File: src/rtl/wb_write_scheduler_pkg.sv
// Shared types and constants for the register-file write-port scheduler.
package wb_write_scheduler_pkg;

    localparam int unsigned REG_ADDR_W = 5;
    localparam int unsigned REG_DATA_W = 32;

    typedef enum logic [1:0] {
        IDLE,
        PEND,
        FORCE
    } wb_sched_state_t;

    typedef struct packed {
        logic                  valid;
        logic [REG_ADDR_W-1:0] rd;
        logic [REG_DATA_W-1:0] data;
    } late_entry_t;

    // x0 is hardwired; writes to it are consumed but never issued
    function automatic logic is_wr_addr(input logic [REG_ADDR_W-1:0] addr);
        return addr != '0;
    endfunction

endpackage

File: src/rtl/wb_write_scheduler_if.sv
// Write-back / long-latency unit / register-file port bundle for the scheduler.
interface wb_write_scheduler_if;
    import wb_write_scheduler_pkg::*;

    logic                  pipe_wr_valid;
    logic [REG_ADDR_W-1:0] pipe_rd_addr;
    logic [REG_DATA_W-1:0] pipe_wr_data;
    logic                  lu_valid;
    logic [REG_ADDR_W-1:0] lu_rd_addr;
    logic [REG_DATA_W-1:0] lu_wr_data;
    logic                  lu_ready;
    logic                  pipe_stall;
    logic                  rf_wr_en;
    logic [REG_ADDR_W-1:0] rf_wr_addr;
    logic [REG_DATA_W-1:0] rf_wr_data;

    modport master (
        output pipe_wr_valid, pipe_rd_addr, pipe_wr_data,
        output lu_valid, lu_rd_addr, lu_wr_data,
        input  lu_ready, pipe_stall,
        input  rf_wr_en, rf_wr_addr, rf_wr_data
    );

    modport slave (
        input  pipe_wr_valid, pipe_rd_addr, pipe_wr_data,
        input  lu_valid, lu_rd_addr, lu_wr_data,
        output lu_ready, pipe_stall,
        output rf_wr_en, rf_wr_addr, rf_wr_data
    );

endinterface

File: src/rtl/wb_late_fifo.sv
// Register FIFO of late results; a pipe write kills every entry (stored or
// incoming) whose destination matches, leaving the slot occupied but invalid.
module wb_late_fifo
    import wb_write_scheduler_pkg::*;
#(
    parameter int unsigned DEPTH = 4
) (
    input  logic                          clk,
    input  logic                          reset,
    input  logic                          push,
    input  late_entry_t                   push_entry,
    input  logic                          pop,
    input  logic                          kill_en,
    input  logic [REG_ADDR_W-1:0]         kill_rd,
    output late_entry_t                   head,
    output logic [$clog2(DEPTH):0]        count
);

    localparam int unsigned PTR_W = $clog2(DEPTH);
    localparam int unsigned CNT_W = PTR_W + 1;

    late_entry_t             entries [DEPTH];
    logic [PTR_W-1:0]        wr_ptr;
    logic [PTR_W-1:0]        rd_ptr;
    logic                    push_killed;

    assign head        = entries[rd_ptr];
    assign push_killed = kill_en && (push_entry.rd == kill_rd);

    always_ff @(posedge clk or posedge reset) begin
        if (reset) begin
            for (int i = 0; i < int'(DEPTH); i++) begin
                entries[i] <= '0;
            end
            wr_ptr <= '0;
            rd_ptr <= '0;
            count  <= '0;
        end else begin
            for (int i = 0; i < int'(DEPTH); i++) begin
                if (kill_en && (entries[i].rd == kill_rd)) begin
                    entries[i].valid <= 1'b0;
                end
            end
            if (push) begin
                entries[wr_ptr] <= '{valid: push_entry.valid && !push_killed,
                                     rd:    push_entry.rd,
                                     data:  push_entry.data};
                wr_ptr <= wr_ptr + PTR_W'(1);
            end
            if (pop) begin
                rd_ptr <= rd_ptr + PTR_W'(1);
            end
            count <= count + CNT_W'(push) - CNT_W'(pop);
        end
    end

endmodule

File: src/rtl/wb_write_scheduler.sv
// Arbitrates the register-file write port between write-back (priority) and
// buffered late results. Optional same-cycle late bypass: WB_WRITE_BYPASS_EN.
module wb_write_scheduler
    import wb_write_scheduler_pkg::*;
#(
    parameter int unsigned DEPTH    = 4,
    parameter int unsigned MAX_WAIT = 8
) (
    input  logic              clk,
    input  logic              reset,
    wb_write_scheduler_if.slave bus
);

    localparam int unsigned CNT_W  = $clog2(DEPTH) + 1;
    localparam int unsigned WAIT_W = $clog2(MAX_WAIT + 1);

    wb_sched_state_t         state;
    logic [WAIT_W-1:0]       wait_cnt;
    logic [WAIT_W-1:0]       wait_next;
    logic                    stall_q;

    late_entry_t             head;
    logic [CNT_W-1:0]        fifo_count;
    logic [CNT_W-1:0]        count_next;
    logic                    fifo_push;
    logic                    fifo_pop;
    logic                    kill_en;
    logic                    lu_ready;
    logic                    bypass;
    logic                    force_go;

    logic                    sel_valid;
    logic [REG_ADDR_W-1:0]   sel_rd;
    logic [REG_DATA_W-1:0]   sel_data;

`ifdef WB_WRITE_BYPASS_EN
    assign bypass = bus.lu_valid && (fifo_count == '0) && !bus.pipe_wr_valid
                    && (state != FORCE);
`else
    assign bypass = 1'b0;
`endif

    // A same-cycle pop deliberately does not free a slot for this cycle's push
    assign lu_ready  = (fifo_count < CNT_W'(DEPTH));
    assign fifo_push = bus.lu_valid && lu_ready && is_wr_addr(bus.lu_rd_addr) && !bypass;

    // Write-port select: forced drain, then write-back, then opportunistic drain
    always_comb begin
        fifo_pop  = 1'b0;
        kill_en   = 1'b0;
        sel_valid = 1'b0;
        sel_rd    = '0;
        sel_data  = '0;
        if (state == FORCE) begin
            fifo_pop  = (fifo_count != '0);
            sel_valid = head.valid;
            sel_rd    = head.rd;
            sel_data  = head.data;
        end else if (bus.pipe_wr_valid) begin
            kill_en   = is_wr_addr(bus.pipe_rd_addr);
            sel_valid = 1'b1;
            sel_rd    = bus.pipe_rd_addr;
            sel_data  = bus.pipe_wr_data;
        end else if (fifo_count != '0) begin
            fifo_pop  = 1'b1;
            sel_valid = head.valid;
            sel_rd    = head.rd;
            sel_data  = head.data;
        end else if (bypass) begin
            sel_valid = 1'b1;
            sel_rd    = bus.lu_rd_addr;
            sel_data  = bus.lu_wr_data;
        end
    end

    assign count_next = fifo_count + CNT_W'(fifo_push) - CNT_W'(fifo_pop);

    // Age of the oldest un-drained entry; only counts while something is waiting
    always_comb begin
        wait_next = wait_cnt;
        if (fifo_pop || (count_next == '0)) begin
            wait_next = '0;
        end else if ((fifo_count != '0) && (wait_cnt != WAIT_W'(MAX_WAIT))) begin
            wait_next = wait_cnt + WAIT_W'(1);
        end
    end

    assign force_go = (count_next == CNT_W'(DEPTH))
                   || ((count_next != '0) && (wait_next == WAIT_W'(MAX_WAIT)));

    always_ff @(posedge clk or posedge reset) begin
        if (reset) begin
            state    <= IDLE;
            wait_cnt <= '0;
            stall_q  <= 1'b0;
        end else begin
            wait_cnt <= wait_next;
            stall_q  <= force_go;
            if (force_go) begin
                state <= FORCE;
            end else if (count_next != '0) begin
                state <= PEND;
            end else begin
                state <= IDLE;
            end
        end
    end

    wb_late_fifo #(
        .DEPTH (DEPTH)
    ) u_fifo (
        .clk        (clk),
        .reset      (reset),
        .push       (fifo_push),
        .push_entry ('{valid: 1'b1, rd: bus.lu_rd_addr, data: bus.lu_wr_data}),
        .pop        (fifo_pop),
        .kill_en    (kill_en),
        .kill_rd    (bus.pipe_rd_addr),
        .head       (head),
        .count      (fifo_count)
    );

    assign bus.lu_ready   = lu_ready;
    assign bus.pipe_stall = stall_q;
    assign bus.rf_wr_en   = !reset && sel_valid && is_wr_addr(sel_rd);
    assign bus.rf_wr_addr = sel_rd;
    assign bus.rf_wr_data = sel_data;

endmodule

File: src/flat_wrapper.sv
// flat-port wrapper written by rule: the top's interface ports become plain ports
module wb_write_scheduler_flat import wb_write_scheduler_pkg::*;
#(
    parameter int unsigned DEPTH    = 4,
    parameter int unsigned MAX_WAIT = 8
)
  (clk, reset, bus_pipe_wr_valid, bus_pipe_rd_addr, bus_pipe_wr_data, bus_lu_valid, bus_lu_rd_addr, bus_lu_wr_data, bus_lu_ready, bus_pipe_stall, bus_rf_wr_en, bus_rf_wr_addr, bus_rf_wr_data);
  wb_write_scheduler_if bus_i ();
  input  logic clk;
  input  logic reset;
  input wire logic [$bits(bus_i.pipe_wr_valid)-1:0] bus_pipe_wr_valid;
  input wire logic [$bits(bus_i.pipe_rd_addr)-1:0] bus_pipe_rd_addr;
  input wire logic [$bits(bus_i.pipe_wr_data)-1:0] bus_pipe_wr_data;
  input wire logic [$bits(bus_i.lu_valid)-1:0] bus_lu_valid;
  input wire logic [$bits(bus_i.lu_rd_addr)-1:0] bus_lu_rd_addr;
  input wire logic [$bits(bus_i.lu_wr_data)-1:0] bus_lu_wr_data;
  output wire logic [$bits(bus_i.lu_ready)-1:0] bus_lu_ready;
  output wire logic [$bits(bus_i.pipe_stall)-1:0] bus_pipe_stall;
  output wire logic [$bits(bus_i.rf_wr_en)-1:0] bus_rf_wr_en;
  output wire logic [$bits(bus_i.rf_wr_addr)-1:0] bus_rf_wr_addr;
  output wire logic [$bits(bus_i.rf_wr_data)-1:0] bus_rf_wr_data;
  assign bus_i.pipe_wr_valid = bus_pipe_wr_valid;
  assign bus_i.pipe_rd_addr = bus_pipe_rd_addr;
  assign bus_i.pipe_wr_data = bus_pipe_wr_data;
  assign bus_i.lu_valid = bus_lu_valid;
  assign bus_i.lu_rd_addr = bus_lu_rd_addr;
  assign bus_i.lu_wr_data = bus_lu_wr_data;
  assign bus_lu_ready = bus_i.lu_ready;
  assign bus_pipe_stall = bus_i.pipe_stall;
  assign bus_rf_wr_en = bus_i.rf_wr_en;
  assign bus_rf_wr_addr = bus_i.rf_wr_addr;
  assign bus_rf_wr_data = bus_i.rf_wr_data;
  wb_write_scheduler #(.DEPTH(DEPTH), .MAX_WAIT(MAX_WAIT)) u_core (.clk(clk), .reset(reset), .bus(bus_i));
endmodule
File: config.mk
export PLATFORM = asap7
export DESIGN_NAME = wb_write_scheduler_flat
export DESIGN_NICKNAME = d
export VERILOG_FILES = /design/src/rtl/wb_write_scheduler_pkg.sv /design/src/rtl/wb_write_scheduler_if.sv /design/src/rtl/wb_late_fifo.sv /design/src/rtl/wb_write_scheduler.sv /design/src/flat_wrapper.sv
export SDC_FILE = /design/constraint.sdc
export NUM_CORES = 1
export LEC_CHECK = 0
export BUFFER_PORTS_ARGS = -buffer_cell BUFx2_ASAP7_75t_R
export CORE_MARGIN = 1.5
export CORE_UTILIZATION = 25
export CORNER = TC
export CTS_CLUSTER_DIAMETER = 10
export CTS_CLUSTER_SIZE = 8
export DETAILED_ROUTE_END_ITERATION = 6
export PLACE_DENSITY_LB_ADDON = 0.12
export SETUP_SLACK_MARGIN = 10.0
export SLEW_MARGIN = 15
export SYNTH_ARGS = -nofsm -noshare
export SYNTH_HDL_FRONTEND = slang
export SYNTH_SLANG_ARGS = --single-unit
File: constraint.sdc
# times in ps, capacitances in fF
create_clock -name clk -period 2320 [get_ports clk]
set_clock_uncertainty 5 [all_clocks]
set_input_delay 464 -clock clk [delete_from_list [all_inputs] [get_ports clk]]
set_output_delay 464 -clock clk [all_outputs]
set_load 2 [all_outputs]
== Word-level counts from Yosys, hierarchy flattened ==
Cells that the tools add are included.
Word-level totals
  register bits: 166
  input bits: 78
  logic and storage cells: 89
  output and inout bits: 40
Cells by class
  $add $sub $neg: 5
  reductions and logical operators: 22
  mux-type cells: 29
  equal/unequal tests: 9
  $lt $le $gt $ge: 4
  bitwise operators: 2
Operators by type and width (count)
  bitwise mux 152 bit: 1
  two-way mux 152 bit: 1
  two-way mux 38 bit: 3
  two-way mux 32 bit: 3
  binary-select mux 38 bit (select 2 bit): 1
  demux 38 bit (select 2 bit): 1
  == test 5 bit: 5
  two-way mux 5 bit: 3
  nonzero test 5 bit: 3
  two-way mux 1 bit: 13
  logical AND 1 bit: 12
  two-way mux 4 bit: 2
  greater-or-equal comparator 3 bit, second input constant: 2
  inverter 2 -> 3 bit: 2
  nonzero test 3 bit: 2
  adder 2 x 1 -> 2 bit, second input constant: 2
  adder 4 x 1 -> 4 bit, second input constant: 1
  == test 4 bit, second input constant: 1
  != test 4 bit, second input constant: 1
  adder 3 x 1 -> 3 bit: 1
  == test 3 bit, second input constant: 1
  logical NOT 3 bit: 1
  less-than comparator 3 x 1 -> 1 bit, second input constant: 1
  less-than comparator 3 bit, second input constant: 1
  other kinds (5): 7

== Logic depth before layout (Yosys ltp) ==
Gate-level depths: netlist of the first run.
  depth after elaboration: 12
  gate-level depth with buffers: 10
  gate-level depth less buffers: 10

== Modules after synthesis ==
From an unflattened synthesis of the first run, not the netlist that was laid out.
Unflattened totals
  cells, all modules: 1010
  area, all modules: 141.543 um^2
By module, submodules not included
  wb_late_fifo: times used 1, area each 122.414 um^2, sequential area each 60.274 um^2, cells each 821
  wb_write_scheduler: times used 1, area each 19.129 um^2, sequential area each 2.274 um^2, cells each 189

== Worst setup path after synthesis of the first run ==
Ideal clock, no wire load.
  path kind: input to output
  from: input port reset
  to: output port bus_rf_wr_en
  data arrival time: 1103.0 ps
  cell stages on the path: 3
  buffers on the path: 0
  data required time: 1851.0 ps
  setup slack: 748.0 ps
  cells stage by stage: INVx1 AND3x1 OA31x2
On the way
  longest elaborated chain between the ends: 3
Ends and longest elaborated chain
  from (decl): RTL line flat_wrapper.sv:10  | input logic reset;
  logical NOT 1 bit (no source line)
  logical AND 1 bit (2 in a row): RTL line wb_write_scheduler.sv:125  | assign bus.rf_wr_en = !reset && sel_valid && is_wr_addr(sel_rd);
  to (decl): RTL line flat_wrapper.sv:19  | output wire logic [$bits(bus_i.rf_wr_en)-1:0] bus_rf_wr_en;
Every way passes these cells.

== Worst setup path in the final report of the first run ==
  from: input port bus_pipe_wr_valid
  to: output port bus_rf_wr_en
On the way
  longest elaborated chain between the ends: 4
  elaborated cells on any way between the ends: 7
  those cells by class: mux: 4; reduce/logical: 3
Ends and longest elaborated chain
  from (decl): RTL line flat_wrapper.sv:11  | input wire logic [$bits(bus_i.pipe_wr_valid)-1:0] bus_pipe_wr_valid;
  two-way mux 5 bit or two-way mux 1 bit (tied branches): RTL line wb_write_scheduler.sv:59  | end else if (bus.pipe_wr_valid) begin
  two-way mux 5 bit or two-way mux 1 bit (tied branches): RTL line wb_write_scheduler.sv:54  | if (state == FORCE) begin
  nonzero test 5 bit or logical AND 1 bit (tied branches): RTL line wb_write_scheduler_pkg.sv:21, wb_write_scheduler.sv:125
  logical AND 1 bit (*): RTL line wb_write_scheduler.sv:125
Every way passes the cells marked *; elsewhere a longest branch is shown, timed or not.

==> metrics.md, run 1 <==
| Metric | Value |
|---|---|
| Synthesized area | `137 um^2` |
| Core area | `543 um^2` |
| Worst Setup Path Type | `in -> out` |
| Via count | `9446` |
| Syn Area/Cell | `0.143 um^2` |
| Clk pin slew, worst setup/hold paths | `12 ps` |
| CP startpoint kind | `input pin` |
| DRT iter0 DRCs | `191` |
| Die width | `26.4 um` |
| Final critical-path required period | `1205 ps` |
| WHS Endpoint | `u_core.u_fifo.entries[2]` |
| Util after Layout | `29.6%` |
| First-pass GRT wire length | `5.10 mm` |
| GR Util All Layers | `6.00%` |
| Placed insts | `1351` |
| Status | `finished, final reports clean` |
| RSZ-0062 raised after global routing | `false` |
| FP Rows | `86` |
| Max-slew headroom | `27.7%` |
| Post-CTS Resized | `0` |
| Clock Sinks | `165` |
| Drc violations | `0` |
| Power, Total | `0.000519 W` |
| Sequential share of the synthesized area | `45.6%` |
| HP Class | `reg -> reg` |
| Reg-to-Reg Start | `u_core.state[0]` |
| Post-route ant nets | `0` |
| CP Max Fanout | `25` |
| Synth top cells by count | `NAND2x1, DFFASRHQNx1, OA21x2` |
| FF-to-FF End | `u_core.wait_cnt[2]` |
| F_max | `830 MHz` |
| Synth warn | `1` |
| Synth async-reset ratio | `100%` |
| Post-CTS setup buffers | `0` |
| Root Driver | `BUFx8` |
| Final setup margin | `1115 ps` |
| Max_cap viols | `0` |
| Area share of the largest cell type after synthesis | `45.6%` |
| WL M3 | `1.51 mm` |
| Num CTS Buffers | `17` |
| Die Y | `26.4 um` |
| Final #Nets | `1279` |
| Slew Limit Fails | `0` |
| Vias/cell | `6.82` |
| Final hold violation count | `0` |
| Initial Utilization | `25.3%` |
| Clock Latency Late Sink | `82 ps` |
| Critical Path AT | `736 ps` |
| Setup TNS | `0 ps` |
| Syn-to-layout area delta | `17.4%` |
| Slew @ Worst Pin | `231 ps` |
| Worst Setup SP | `bus_pipe_wr_valid` |
| Share of post-route cells with drive strength above 1 | `40.4%` |
| Global route total overflow | `0` |
| Final Wtd Congestion | `0.516` |
| Ys flop type | `DFFASRHQNx1` |
| Yosys reg bits | `165` |
| VDD IR max | `842 uV` |
| Mapped Cells | `961` |
| HP Start | `u_core.u_fifo.entries[2]` |
| Non-Filler Instances | `1385` |
| Synth area leader | `DFFASRHQNx1` |
| Largest net degree at the start of global routing | `121` |
| WL M2 | `1.55 mm` |
| CP endpoint kind | `primary output` |
| Avg WL per Cell | `2.46 um` |
| Leading cell type by number of instances after synthesis | `NAND2x1` |
| Hold path cells | `2` |
| IO buf count | `117` |
| M2 Usage GRT | `14.6%` |
| Gr busiest metal | `M2` |
| WL M4 | `231 um` |
| CTS tree | `done` |
| Tcrit/Tclk final | `51.9%` |
| Die Area | `698 um^2` |
| Clk buf depth | `2` |
| Total Wirelength | `3.41 mm` |
| Hold buffer count at cts | `0` |
| Worst slack at placement | `1119 ps` |
| Ranking of synthesized cells by area | `DFFASRHQNx1, NAND2x1, OA21x2` |
| GR Util M3 | `10.7%` |
| Worst reg-to-reg path cell count | `9` |
| Pleak | `109 nW` |
| Finish-stage setup viols | `0` |
| Critical Path RT | `1851 ps` |
| Flop2flop setup slack | `1859 ps` |
| H-tree depth | `4` |
| ANT cells | `0` |
| Drt pass-1 iters | `4` |
| Synth unique cells | `33` |
| Ports | `118` |
| Hpwl dp | `2.07 mm` |
| P per Cell Area | `3230 nW/um^2` |
| Via count of the first global-routing pass | `8546` |
| M4 Use GR | `2.58%` |
-- registers in the layout, indices dropped and copies added, names as in the netlist --
register,flops
u_core.u_fifo.rd_ptr,2
u_core.wait_cnt,4
u_core.bus.pipe_stall,1
u_core.u_fifo.entries,152
u_core.state,1
u_core.u_fifo.count,3
u_core.u_fifo.wr_ptr,2
-- report_power, final --
group / internal [W] / switching, W
Sequential: 0.000143 / 0.0000345
Clock: 0.0000644 / 0.0000349
Combinational: 0.000138 / 0.000104
Total: 0.000346 / 0.000173
-- cell type report --
| cell class | instances | area [um^2] |
|---|---|---|
| Fill cell | 2598 | 382 |
| Tie cell | 165 | 7.22 |
| Clock buffer | 32 | 7.33 |
| Sequential cell | 165 | 62.5 |
| Multi-Input combinational cell | 632 | 64.5 |
| Inverter | 86 | 3.86 |
| Timing Repair Buffer | 133 | 10.5 |
| Tap cell | 172 | 5.02 |
-- per-layer routing --
layer | part of all wire (%) | vias up
M7 | 0 | -
M6 | 0 | 0
M5 | 3.2 | 0
M4 | 6.8 | 80
M3 | 44 | 329
M2 | 46 | 5506
M1 | - | 3531
-- worst max path at each step --
stage	endpoint	slack, ps	cells after the start
2_1_floorplan	bus_rf_wr_en	748	3
3_3_place_gp	bus_rf_wr_en	1120	7
3_5_place_dp	bus_rf_wr_en	1119	7
4_1_cts	bus_rf_wr_en	1118	7
5_1_grt	bus_rf_wr_en	1101	7
6_report	bus_rf_wr_en	1115	7
-- critical path, stage by stage --
cell and delay, ps:
BUFx2 20, OAI21x1 51, BUFx3 55, OA21x2 42, AO22x1 29, OA31x2 24, BUFx2 22
-- per-stage QoR --
| stage | area [um^2] | hold WS, ps |
|---|---|---|
| final | 161 | 65.2 |
| after global routing | 161 | 66.8 |
| after CTS | 160 | 65.2 |
| after detailed placement | 153 | 65.0 |
| after global placement | 153 | 65.5 |
| after floorplan | 144 | 63.7 |
-- cells in the final DEF, fill, tap and decap left out, types with 18 or more instances in the layout --
| cell | Yosys | routed |
|---|---|---|
| BUFx16f | 0 | 18 |
| BUFx2 | 48 | 124 |
| DFFASRHQNx1 | 165 | 165 |
| INVx1 | 85 | 84 |
| NAND2x1 | 233 | 233 |
| OA211x2 | 114 | 114 |
| OA21x2 | 162 | 162 |
| OR3x1 | 46 | 46 |
| TIEHIx1 | 1 | 165 |
| XOR2x2 | 20 | 20 |
-- cell families (layout without fill, tap and decap cells) --
kind of cell             count (synthesis)  after routing  share of synthesized area, %
buffers and inverters                  163            251                          7.36
adder cells (fa/ha/maj)                  1              1                         0.149
flip-flops                             165            165                          45.6
other                                    1            165                        0.0319
AO/OA/AOI/OAI                          294            294                          23.4
AND/OR/NAND/NOR                        307            307                          19.9
XOR/XNOR                                30             30                          3.51
Note: power is estimated with default switching activity, not from simulation.
==> inputs of run 2 (changes only) <==
==> constraint.sdc (replaced) <==
# times in ps, capacitances in fF
create_clock -name clk -period 1071 [get_ports clk]
set_clock_uncertainty 5 [all_clocks]
set_input_delay 214.2 -clock clk [delete_from_list [all_inputs] [get_ports clk]]
set_output_delay 214.2 -clock clk [all_outputs]
set_load 2 [all_outputs]
==> run 2 against run 1 <==
  * Global-route usage is 0.11 points lower
  * Flip-flop and latch count stayed put
  * Setup slack worse by 720 ps
  * First-iteration DRC count is 11% lower
  * Via count is 1.7% lower
  * Register-to-register slack worse by 1200 ps
  * Design area hardly changed
  * Critical path depth is 1 lower
  * Sequential share of layout area hardly changed
  * Critical path type unchanged
  * Critical endpoint unchanged
  * Largest power group unchanged
==> metrics.md, run 2 (synthesized netlist as in run 1, its figures left out) <==
| Metric | Value |
|---|---|
| Status | `finished, final reports clean` |
| Avg WL per Cell | `2.42 um (-1.8%)` |
| Largest net degree at the start of global routing | `118 (-2.5%)` |
| M4 Use GR | `2.31% (-0.26 points)` |
| CTS tree | `done` |
| Gr busiest metal | `M2` |
| Post-route ant nets | `0 (unchanged)` |
| Post-CTS setup buffers | `0 (unchanged)` |
| Post-CTS Resized | `0 (unchanged)` |
| Core area | `543 um^2 (unchanged)` |
| Flop2flop setup slack | `619 ps (-1240 ps)` |
| Setup TNS | `0 ps (unchanged)` |
| Global route total overflow | `0 (unchanged)` |
| Commonest non-fill, non-tap cells in the layout | `NAND2x1, DFFASRHQNx1, TIEHIx1` |
| First-pass GRT wire length | `5.01 mm (-1.7%)` |
| Clk buf depth | `2 (unchanged)` |
| Die width | `26.4 um (unchanged)` |
| Final critical-path required period | `672 ps` |
| Clk pin slew, worst setup/hold paths | `13 ps (about the same)` |
| Pleak | `110 nW (+0.27%)` |
| Clock Sinks | `165 (unchanged)` |
| Critical Path AT | `453 ps (-283 ps)` |
| HP Start | `u_core.u_fifo.entries[89]` |
| Most common cell after layout, fill and taps aside | `NAND2x1` |
| Max-slew headroom | `22.3% (-5.4 points)` |
| Die Y | `26.4 um (unchanged)` |
| Fillers | `2552 (-1.8%)` |
| Drt pass-1 iters | `4 (unchanged)` |
| Slew @ Worst Pin | `249 ps (+17.4 ps)` |
| Final hold violation count | `0 (unchanged)` |
| F_max | `1490 MHz` |
| Vias/cell | `6.70 (-1.7%)` |
| VDD IR max | `1360 uV (+61%)` |
| Critical Path RT | `852 ps (-999 ps)` |
| Biggest registers after layout | `u_core.u_fifo.entries x152, u_core.wait_cnt x4, u_core.u_fifo.count x3` |
| Worst reg-to-reg path cell count | `9 (unchanged)` |
| Syn-to-layout area delta | `17.5% (about the same)` |
| FP Rows | `86 (unchanged)` |
| CP startpoint kind | `input pin` |
| Max_cap viols | `0 (unchanged)` |
| Slew Limit Fails | `0 (unchanged)` |
| HP Class | `reg -> reg` |
| Ports | `118 (unchanged)` |
| GR Util All Layers | `5.89% (-0.11 points)` |
| Worst Setup Path Type | `in -> out` |
| Root Driver | `BUFx8` |
| H-tree depth | `4 (unchanged)` |
| P per Cell Area | `6980 nW/um^2 (+120%)` |
| Most flop-heavy register | `u_core.u_fifo.entries` |
| RSZ-0062 raised after global routing | `false` |
| CP Max Fanout | `40 (+60%)` |
| Hpwl dp | `2.04 mm (-1.5%)` |
| Drc violations | `0 (unchanged)` |
| Final Wtd Congestion | `0.521 (+0.89%)` |
| Initial Utilization | `25.3% (unchanged)` |
| Hold buffer count at cts | `0 (unchanged)` |
| FF-to-FF End | `u_core.wait_cnt[2]` |
| WHS Endpoint | `u_core.u_fifo.entries[89]` |
| Via count | `9285 (-1.7%)` |
| Share of post-route cells with drive strength above 1 | `40.4% (unchanged)` |
| Finish-stage setup viols | `0 (unchanged)` |
| CP endpoint kind | `primary output` |
| Die Area | `698 um^2 (unchanged)` |
| GR Util M3 | `10.9% (+0.19 points)` |
| Max reg flops | `152 (unchanged)` |
| Tcrit/Tclk final | `62.8%` |
| Clock Latency Late Sink | `83 ps (about the same)` |
| Total Wirelength | `3.35 mm (-1.8%)` |
| Hold path cells | `2 (unchanged)` |
| ANT cells | `0 (unchanged)` |
| Via count of the first global-routing pass | `8457 (-1.0%)` |
| IO buf count | `117 (unchanged)` |
| Power, Total | `0.00113 W (+120%)` |
| M2 Usage GRT | `14.0% (-0.64 points)` |
| DRT iter0 DRCs | `170 (-11%)` |
| Final #Nets | `1279 (unchanged)` |
| Num CTS Buffers | `17 (unchanged)` |
| Reg-to-Reg Start | `u_core.state[0]` |
==> run 2: cell types whose count changed in the layout (fill, tap and decap cells not counted) <==
cell,previous run,this run
INVx4,1,4
BUFx6f,0,2
BUFx16f,18,16
BUFx24,0,2
BUFx2,124,120
BUFx3,13,12
INVx3,0,2
BUFx10,5,3
==> run 2: metal layers <==
layer | wire [um] | up-vias
M3 | 1540 | 314
M2 | 1500 | 5358
M7 | 0 | -
M1 | - | 3531
M5 | 115 | 0
M6 | 0 | 0
M4 | 194 | 82
==> run 2: final cells by class <==
type | count | area (um^2) | area share (%)
clock buffer | 27 | 6.84 | 4.24
clock inverter | 5 | 0.408 | 0.253
inverter | 86 | 3.86 | 2.40
multi-input combinational | 632 | 64.5 | 40.0
sequential | 165 | 62.5 | 38.8
tap | 172 | 5.02 | 3.11
tie | 165 | 7.22 | 4.48
timing repair buffer | 133 | 10.7 | 6.67
==> run 2: stage by stage <==
stage / cell area, um^2 / utilization (%) / hold WS [ps] / cells / setup slack [ps]
3_5_place_dp: 153 / 28.2 / 65.3 / 1351 / 390
2_1_floorplan: 144 / - / 63.7 / 1125 / 284
6_report: 161 / 29.7 / 65.1 / 1385 / 399
3_3_place_gp: 153 / 28.2 / 65.3 / 1351 / 394
4_1_cts: 160 / 29.5 / 65.4 / 1383 / 390
5_1_grt: 161 / 29.7 / 67.0 / 1385 / 386
==> run 2: where the power goes <==
part | switching, W | total [W] | leakage, nW | internal, W
combinational | 0.000231 | 0.000532 | 67.1 | 0.000302
clock | 0.0000780 | 0.000212 | 11.0 | 0.000134
sequential | 0.0000705 | 0.000381 | 31.5 | 0.000310
total | 0.000379 | 0.00113 | 110 | 0.000746
==> run 2: worst max path at each step <==
stage	from	to	cells after the start
5_1_grt	bus_pipe_wr_valid	bus_rf_wr_en	6
2_1_floorplan	reset	bus_rf_wr_en	3
3_5_place_dp	bus_pipe_wr_valid	bus_rf_wr_en	6
6_report	bus_pipe_wr_valid	bus_rf_wr_en	6
4_1_cts	bus_pipe_wr_valid	bus_rf_wr_en	6
3_3_place_gp	bus_pipe_wr_valid	bus_rf_wr_en	6
==> run 2: critical path, stage by stage <==
cell and delay (ps):
BUFx2 21, OA21x2 72, OR3x1 52, OA211x2 40, OA31x2 25, BUFx2 22
==> inputs of run 3 (changes only) <==
==> constraint.sdc (replaced) <==
# times in ps, capacitances in fF
create_clock -name clk -period 665 [get_ports clk]
set_clock_uncertainty 5 [all_clocks]
set_input_delay 133 -clock clk [delete_from_list [all_inputs] [get_ports clk]]
set_output_delay 133 -clock clk [all_outputs]
set_load 2 [all_outputs]
==> run 3 against run 2 <==
  * First-iteration DRC count decreased by 9.4%
  * Clock power increased by 60%
  * Register-to-register slack got worse by 410 ps
  * Critical path depth increased by 1
  * Setup slack got worse by 360 ps
  * Combinational power increased by 61%
==> metrics.md, run 3 (synthesized netlist as in run 1, its figures left out) <==
| Metric | Value |
|---|---|
| Status | `finished, final reports clean` |
| Pleak | `110 nW (+0.14%)` |
| Hpwl dp | `2.10 mm (+2.9%)` |
| Final critical-path required period | `631 ps` |
| FP Rows | `86 (unchanged)` |
| Clock Sinks | `165 (unchanged)` |
| CTS tree | `done` |
| CP endpoint kind | `primary output` |
| DRT iter0 DRCs | `154 (-9.4%)` |
| Worst reg-to-reg path cell count | `9 (unchanged)` |
| Initial Utilization | `25.3% (unchanged)` |
| Post-route ant nets | `0 (unchanged)` |
| CP startpoint kind | `register` |
| Setup TNS | `0 ps (unchanged)` |
| Worst slack at placement | `138 ps (-252 ps)` |
| Share of post-route cells with drive strength above 1 | `40.4% (unchanged)` |
| Syn-to-layout area delta | `17.4% (about the same)` |
| HP Class | `reg -> reg` |
| Final setup margin | `34.5 ps (-364 ps)` |
| Clk buf depth | `2 (unchanged)` |
| Vias/cell | `6.91 (+3.1%)` |
| Drt pass-1 iters | `3 (-1)` |
| Hold path cells | `2 (unchanged)` |
| Max_cap viols | `0 (unchanged)` |
| Die width | `26.4 um (unchanged)` |
| GR Util All Layers | `6.00% (+0.11 points)` |
| IO buf count | `117 (unchanged)` |
| RSZ-0062 raised after global routing | `false` |
| Clk pin slew, worst setup/hold paths | `13 ps (about the same)` |
| Drc violations | `0 (unchanged)` |
| Util after Layout | `29.7% (about the same)` |
| Finish-stage setup viols | `0 (unchanged)` |
| ANT cells | `0 (unchanged)` |
| Root Driver | `BUFx8` |
| Max reg flops | `152 (unchanged)` |
| Global route total overflow | `0 (unchanged)` |
| Biggest registers after layout | `u_core.u_fifo.entries x152, u_core.wait_cnt x4, u_core.u_fifo.count x3` |
| First-pass GRT wire length | `5.10 mm (+1.8%)` |
| Hold buffer count at cts | `0 (unchanged)` |
| Critical Path RT | `527 ps (-325 ps)` |
| Commonest non-fill, non-tap cells in the layout | `NAND2x1, DFFASRHQNx1, TIEHIx1` |
| Final Wtd Congestion | `0.520 (-0.25%)` |
| Critical Path AT | `493 ps (+40 ps)` |
| H-tree depth | `4 (unchanged)` |
| Post-CTS setup buffers | `0 (unchanged)` |
| Slew Limit Fails | `0 (unchanged)` |
| Die Area | `698 um^2 (unchanged)` |
| Avg WL per Cell | `2.49 um (+3.0%)` |
| Clock Latency Late Sink | `83 ps (about the same)` |
| Total Wirelength | `3.45 mm (+3.0%)` |
| Most flop-heavy register | `u_core.u_fifo.entries` |
| Post-CTS Resized | `0 (unchanged)` |
| Via count | `9574 (+3.1%)` |
| F_max | `1590 MHz` |
| Largest net degree at the start of global routing | `134 (+14%)` |
| Ports | `118 (unchanged)` |
| Final #Nets | `1279 (unchanged)` |
| Core area | `543 um^2 (unchanged)` |
| Die Y | `26.4 um (unchanged)` |
| VDD IR max | `2870 uV (+110%)` |
| Tcrit/Tclk final | `94.8%` |
| P per Cell Area | `11200 nW/um^2 (+61%)` |
| Slew @ Worst Pin | `199 ps (-49.4 ps)` |
| CP Max Fanout | `60 (+50%)` |
| Worst Setup Path Type | `reg -> out` |
| Power, Total | `0.00181 W (+61%)` |
| Most common cell after layout, fill and taps aside | `NAND2x1` |
| Max-slew headroom | `37.7% (+15 points)` |
| Num CTS Buffers | `17 (unchanged)` |
| Final hold violation count | `0 (unchanged)` |
| Via count of the first global-routing pass | `8521 (+0.76%)` |
## run 3: layout make-up
type / count / area, um^2
tie: 165 / 7.22
fill: 2553 / 382
sequential: 165 / 62.5
tap: 172 / 5.02
clock inverter: 10 / 0.816
inverter: 86 / 3.86
multi-input combinational: 632 / 64.5
timing repair buffer: 133 / 10.9
clock buffer: 22 / 6.27
## run 3: stage by stage
step | instance area (um^2) | std cells | hold slack [ps]
after floorplan | 144 | 1125 | 63.7
after detailed placement | 153 | 1351 | 65.1
after CTS | 160 | 1383 | 65.3
after global placement | 153 | 1351 | 65.3
after global routing | 161 | 1385 | 66.5
final | 161 | 1385 | 65.1
## run 3: worst paths after layout
path	start	endpoint	slack [ps]
min in group asynchronous	reset	u_core.u_fifo.entries[108]	68
max reg2reg	u_core.state[0]	u_core.wait_cnt[2]	210
max	u_core.u_fifo.rd_ptr[0]	bus_rf_wr_data[0]	34
min reg2reg	u_core.u_fifo.entries[7]	u_core.u_fifo.entries[7]	65
max in group asynchronous	reset	u_core.u_fifo.entries[121]	420
min	u_core.u_fifo.entries[7]	u_core.u_fifo.entries[7]	65
## run 3: power breakdown
part,internal (W),switching [W],leakage [nW]
clock,0.000205,0.000134,10.7
sequential,0.000499,0.000115,31.5
combinational,0.000486,0.000371,67.5
## run 3: worst max-delay path, cell delays in order, from the launching register on
cell	delay, ps
DFFASRHQNx1	64
BUFx6f	32
BUFx24	39
BUFx24	54
OA211x2	55
OR3x1	34
OA211x2	40
BUFx2	24
## run 3: per-layer routing
| metal | up-vias | share of wire, % | GRT usage (%) | wire length, um |
|---|---|---|---|---|
| M3 | 352 | 45 | 10.8 | 1560 |
| M1 | 3531 | - | - | - |
| M7 | - | 0 | 0 | 0 |
| M4 | 79 | 5.9 | 2.34 | 205 |
| M2 | 5612 | 46 | 14.7 | 1570 |
| M6 | 0 | 0 | 0 | 0 |
| M5 | 0 | 3.3 | 1.76 | 115 |
